===== src/rtl/bcp_priority_scheduler.sv =====
// Sequential priority scheduler for BCP: captures a request vector and issues one set-bit index
// per handshake, highest first. Optional macro BCP_SCHED_ROUND_ROBIN_EN enables rotating priority.
module bcp_priority_scheduler #(
  parameter int unsigned WIDTH = 8,
  localparam int unsigned IDX_W = $clog2(WIDTH)
) (
  input  logic             clock,
  input  logic             reset_n,
  input  logic             in_valid,
  output logic             in_ready,
  input  logic [WIDTH-1:0] in_vec,
  input  logic             flush,
  output logic             out_valid,
  input  logic             out_ready,
  output logic [IDX_W-1:0] out_idx,
  output logic [IDX_W:0]   out_remaining,
  output logic             done
);

  localparam int unsigned CNT_W = IDX_W + 1;

  typedef enum logic [1:0] {StIdle, StBusy, StDone} state_e;

  state_e           state_q, state_d;
  logic [WIDTH-1:0] pend_q, pend_d;
  logic [IDX_W-1:0] sel_idx;
  logic [CNT_W-1:0] pend_cnt;
  logic             issue;

  assign issue = (state_q == StBusy) && out_ready && !flush;

`ifdef BCP_SCHED_ROUND_ROBIN_EN
  logic [IDX_W-1:0] ptr_q;

  // Scan downward from ptr-1 (mod WIDTH); ptr=0 starts the scan at the top bit.
  always_comb begin : sel_rr
    int unsigned pos;
    logic        found;
    sel_idx = '0;
    found   = 1'b0;
    pos     = 0;
    for (int unsigned k = 1; k <= WIDTH; k++) begin
      pos = (32'(ptr_q) + WIDTH - k) % WIDTH;
      if (!found && pend_q[pos[IDX_W-1:0]]) begin
        sel_idx = pos[IDX_W-1:0];
        found   = 1'b1;
      end
    end
  end

  always_ff @(posedge clock) begin
    if (!reset_n) begin
      ptr_q <= '0;
    end else if (issue) begin
      ptr_q <= sel_idx;
    end
  end
`else
  always_comb begin : sel_fixed
    sel_idx = '0;
    for (int unsigned i = 0; i < WIDTH; i++) begin
      if (pend_q[i]) begin
        sel_idx = IDX_W'(i);
      end
    end
  end
`endif

  always_comb begin : popcount
    pend_cnt = '0;
    for (int unsigned i = 0; i < WIDTH; i++) begin
      pend_cnt = pend_cnt + CNT_W'(pend_q[i]);
    end
  end

  always_ff @(posedge clock) begin
    if (!reset_n) begin
      state_q <= StIdle;
      pend_q  <= '0;
    end else begin
      state_q <= state_d;
      pend_q  <= pend_d;
    end
  end

  always_comb begin : next_state
    state_d = state_q;
    pend_d  = pend_q;
    if (flush) begin
      state_d = StIdle;
      pend_d  = '0;
    end else begin
      unique case (state_q)
        StIdle: begin
          if (in_valid) begin
            pend_d  = in_vec;
            state_d = (in_vec != '0) ? StBusy : StDone;
          end
        end
        StBusy: begin
          if (out_ready) begin
            pend_d[sel_idx] = 1'b0;
            if (pend_cnt == CNT_W'(1)) begin
              state_d = StDone;
            end
          end
        end
        StDone:  state_d = StIdle;
        default: state_d = StIdle;
      endcase
    end
  end

  always_comb begin : outputs
    in_ready      = 1'b0;
    out_valid     = 1'b0;
    done          = 1'b0;
    out_idx       = sel_idx;
    out_remaining = pend_cnt;
    unique case (state_q)
      StIdle:  in_ready  = 1'b1;
      StBusy:  out_valid = 1'b1;
      StDone:  done      = 1'b1;
      default: in_ready  = 1'b0;
    endcase
  end

endmodule


===== config.mk =====
export PLATFORM = ihp-sg13g2
export DESIGN_NAME = bcp_priority_scheduler
export DESIGN_NICKNAME = d
export VERILOG_FILES = /design/src/rtl/bcp_priority_scheduler.sv
export SDC_FILE = /design/constraint.sdc
export NUM_CORES = 1
export LEC_CHECK = 0
export BUFFER_PORTS_ARGS = -buffer_cell sg13g2_buf_2
export CAP_MARGIN = 10
export CELL_PAD_IN_SITES_DETAIL_PLACEMENT = 0
export CELL_PAD_IN_SITES_GLOBAL_PLACEMENT = 1
export CORE_MARGIN = 22
export CORE_UTILIZATION = 41
export DETAILED_ROUTE_END_ITERATION = 16
export MAX_ROUTING_LAYER = Metal4
export PLACE_DENSITY_LB_ADDON = 0.1
export SYNTH_ARGS = -nofsm -noshare
export SYNTH_HDL_FRONTEND = slang
export SYNTH_SLANG_ARGS = --single-unit

===== constraint.sdc =====
create_clock -name clock -period 1.53 [get_ports clock]
set_clock_uncertainty 0.1 [all_clocks]
set_input_delay 0.2295 -clock clock [delete_from_list [all_inputs] [get_ports clock]]
set_output_delay 0.2295 -clock clock [all_outputs]
set_load 0.01 [all_outputs]

==> results.yml <==
drt:
  drt-total-wl_um: 3660
  ant_nets: 0
  drt-initial-drc-count: 28
  drt_first_pass_iters: 4
  routed-via-count: 957
  viasPerCell: 5.66
  wl_per_cell_um: 21.7
  drc: 0
power_and_ir_drop:
  vdd_drop_max_uv: 4610
  p_per_area_nw_per_um2: 300
  p_leak_uw: 0.118
synth:
  synth.cell_area_um2: 1610
  synthTopCellsByArea: "dfrbpq_1 30%, a22oi_1 6.7%, nand2_1 6.3%"
  synthTopCellsByCount: "14 x nand2_1, 14 x nor2_1, 11 x o21ai_1"
  synth.distinct_cells: 27
  synth_cells: 125
  ys_seq_area_frac: 0.304
  ys_ff_latch: 10
  ys.flop_type: "dfrbpq_1"
  syn_area_per_cell_um2: 12.9
  yosys_warnings: 1
  yosysTopAreaCell: "dfrbpq_1"
  synth_top_area_share: 0.304
grt:
  grt_pass1_wl_um: 5910
  grt_pass1_vias: 1023
  antenna_found_initial: 0
  grt_usage: 0.0669
  grt_max_degree: 9
  globalRoute.totalOverflow: 0
sta:
  hold_violations: 0
  fin_crit_sh: 1.04
  relSlewSlack: 0.865
  hold_ws_ns: 0.152
  setup_viol: 3
  fin_tns_setup_ns: -0.122
  tightest_slew_ns: 0.337
  drv_slew: 0
  fin_crit_ns: 1.58
  drv_fanout: 0
  rsz0062_at_grt: "yes"
  fmax_ghz: 0.631
  fin_ws_ns: -0.0543
cts:
  clk_latency_ns: 0.16
  cts_tree: "built"
  clk_pin_slew_ns: 0.06
  cts_buffer_depth: 2
  cts-root-buf: "buf_2"
  cts.sinks: 10
  cts_max_level: 1
  cts_buffers: 3
setup_path:
  crit_fanout: 3
  required_ns: 1.20
  path_class: "reg -> out"
  critPathCaptureType: "output pin"
  cp.arrival_ns: 1.25
  r2r-start: "pend_q[0]"
  start_kind: "register"
  cp-startpoint: "pend_q[0]"
die:
  taps: 0
  core_um2: 3770
  die_x_um: 107
  dieArea_um2: 11400
  start_util: 0.426
  rows: 16
  num_io_pins: 23
  dieHeight_um: 107
place:
  post-place-ws_ns: 0.0960
  place_inst: 160
  hpwl_um: 2990
  gp_congestion: 0.636
  io_buffers: 22
layout:
  nFillCells: 236
  layout-drive-gt1-share: 0.237
  nNetsFinal: 184
  area_delta_synth_final_pct: 23.3
  utilization: 0.526
  n_antenna_cell: 0
  final_cells: 169
  multi_input_comb_area_um2: 1020
  regArea_um2: 497
worst_hold_path:
  worstHoldStart: "in_vec[1]"
  hold_path_class: "in -> reg"
run:
  cap_violations: 0
outcome:
  status: "finished with violations"
  violations: "negative setup slack"
[power breakdown]
group	internal (µW)	total [µW]	switching, µW
Clock	38.9	89.7	50.6
Sequential	362	370	7.51
Combinational	64.1	136	72.1
Total	466	596	130
[area by class of cell]
class                   instances  share of cell area
multi-input cells             100               0.514
flip-flops and latches         10               0.250
repair buffers                 39               0.166
tie cells                      10              0.0366
inverters                       7              0.0192
clock buffers                   3              0.0137
[through the flow]
| step | total power, µW | area (µm²) |
|---|---|---|
| after detailed placement | 500 | 1880 |
| after global routing | 626 | 1980 |
| after CTS | 590 | 1920 |
| final | 596 | 1980 |
| after floorplan | 455 | 1670 |
| after global placement | 499 | 1880 |
[metal layers]
layer / global-route usage / vias up / wire, µm
Metal1: - / 523 / -
Metal2: 0.124 / 421 / 2010
Metal3: 0.0741 / 13 / 1570
Metal4: 0 / 0 / 88
Metal5: - / - / 0
[final timing paths]
check                     endpoint  slack (ns)  cells after the start
setup / recovery  out_remaining[1]       -0.05                      8
hold / removal           pend_q[1]        0.15                      3
setup reg to reg        state_q[1]        0.08                      9
hold reg to reg          pend_q[2]        0.27                      2
[flip-flops by register name, summed over array words and instances, names as in the netlist]
| signal | count |
|---|---|
| pend_q | 8 |
| state_q | 2 |
[critical path: stages (launching register included)]
cell,delay [ns]
dfrbpq_1,0.20
xnor2_1,0.10
xnor2_1,0.14
buf_2,0.12
mux2_2,0.19
o21ai_1,0.09
a221oi_1,0.06
xnor2_1,0.11
buf_2,0.09
[cell families (layout without fill, tap and decap cells)]
family / Yosys count / count (layout) / synth area share
mux: 3 / 3 / 0.0361
other cells: 1 / 10 / 0.00451
flops: 10 / 10 / 0.304
simple gates: 55 / 55 / 0.293
xor+xnor: 8 / 8 / 0.0722
buf+inv: 14 / 49 / 0.0677
compound gates: 34 / 34 / 0.222
[what timing repair did]
item,in CTS,in global routing
gates resized for setup,3,8
setup buffers,1,5
pin swaps,3,5
hold endpoints to repair,0,0
setup endpoints to repair,3,5
hold buffers,0,0
[cells in the final DEF (no fill, tap or decap), types with 2 or more instances in the layout]
cell type,synthesis,final
and2_1,5,4
o21ai_1,11,11
inv_1,7,7
nand4_1,3,3
dfrbpq_1,10,6
a21oi_1,6,6
tiehi,1,10
nor3_1,5,5
a21o_1,4,4
buf_1,4,13
dfrbpq_2,0,4
xnor2_1,7,7
or2_1,2,2
a22oi_1,10,10
nor2b_1,3,3
buf_2,2,29
a221oi_1,3,3
mux2_2,2,2
nor4_1,3,2
nand2b_1,3,3
nor2_1,14,13
nand2_1,14,14
(Power assumes the default switching activity.)
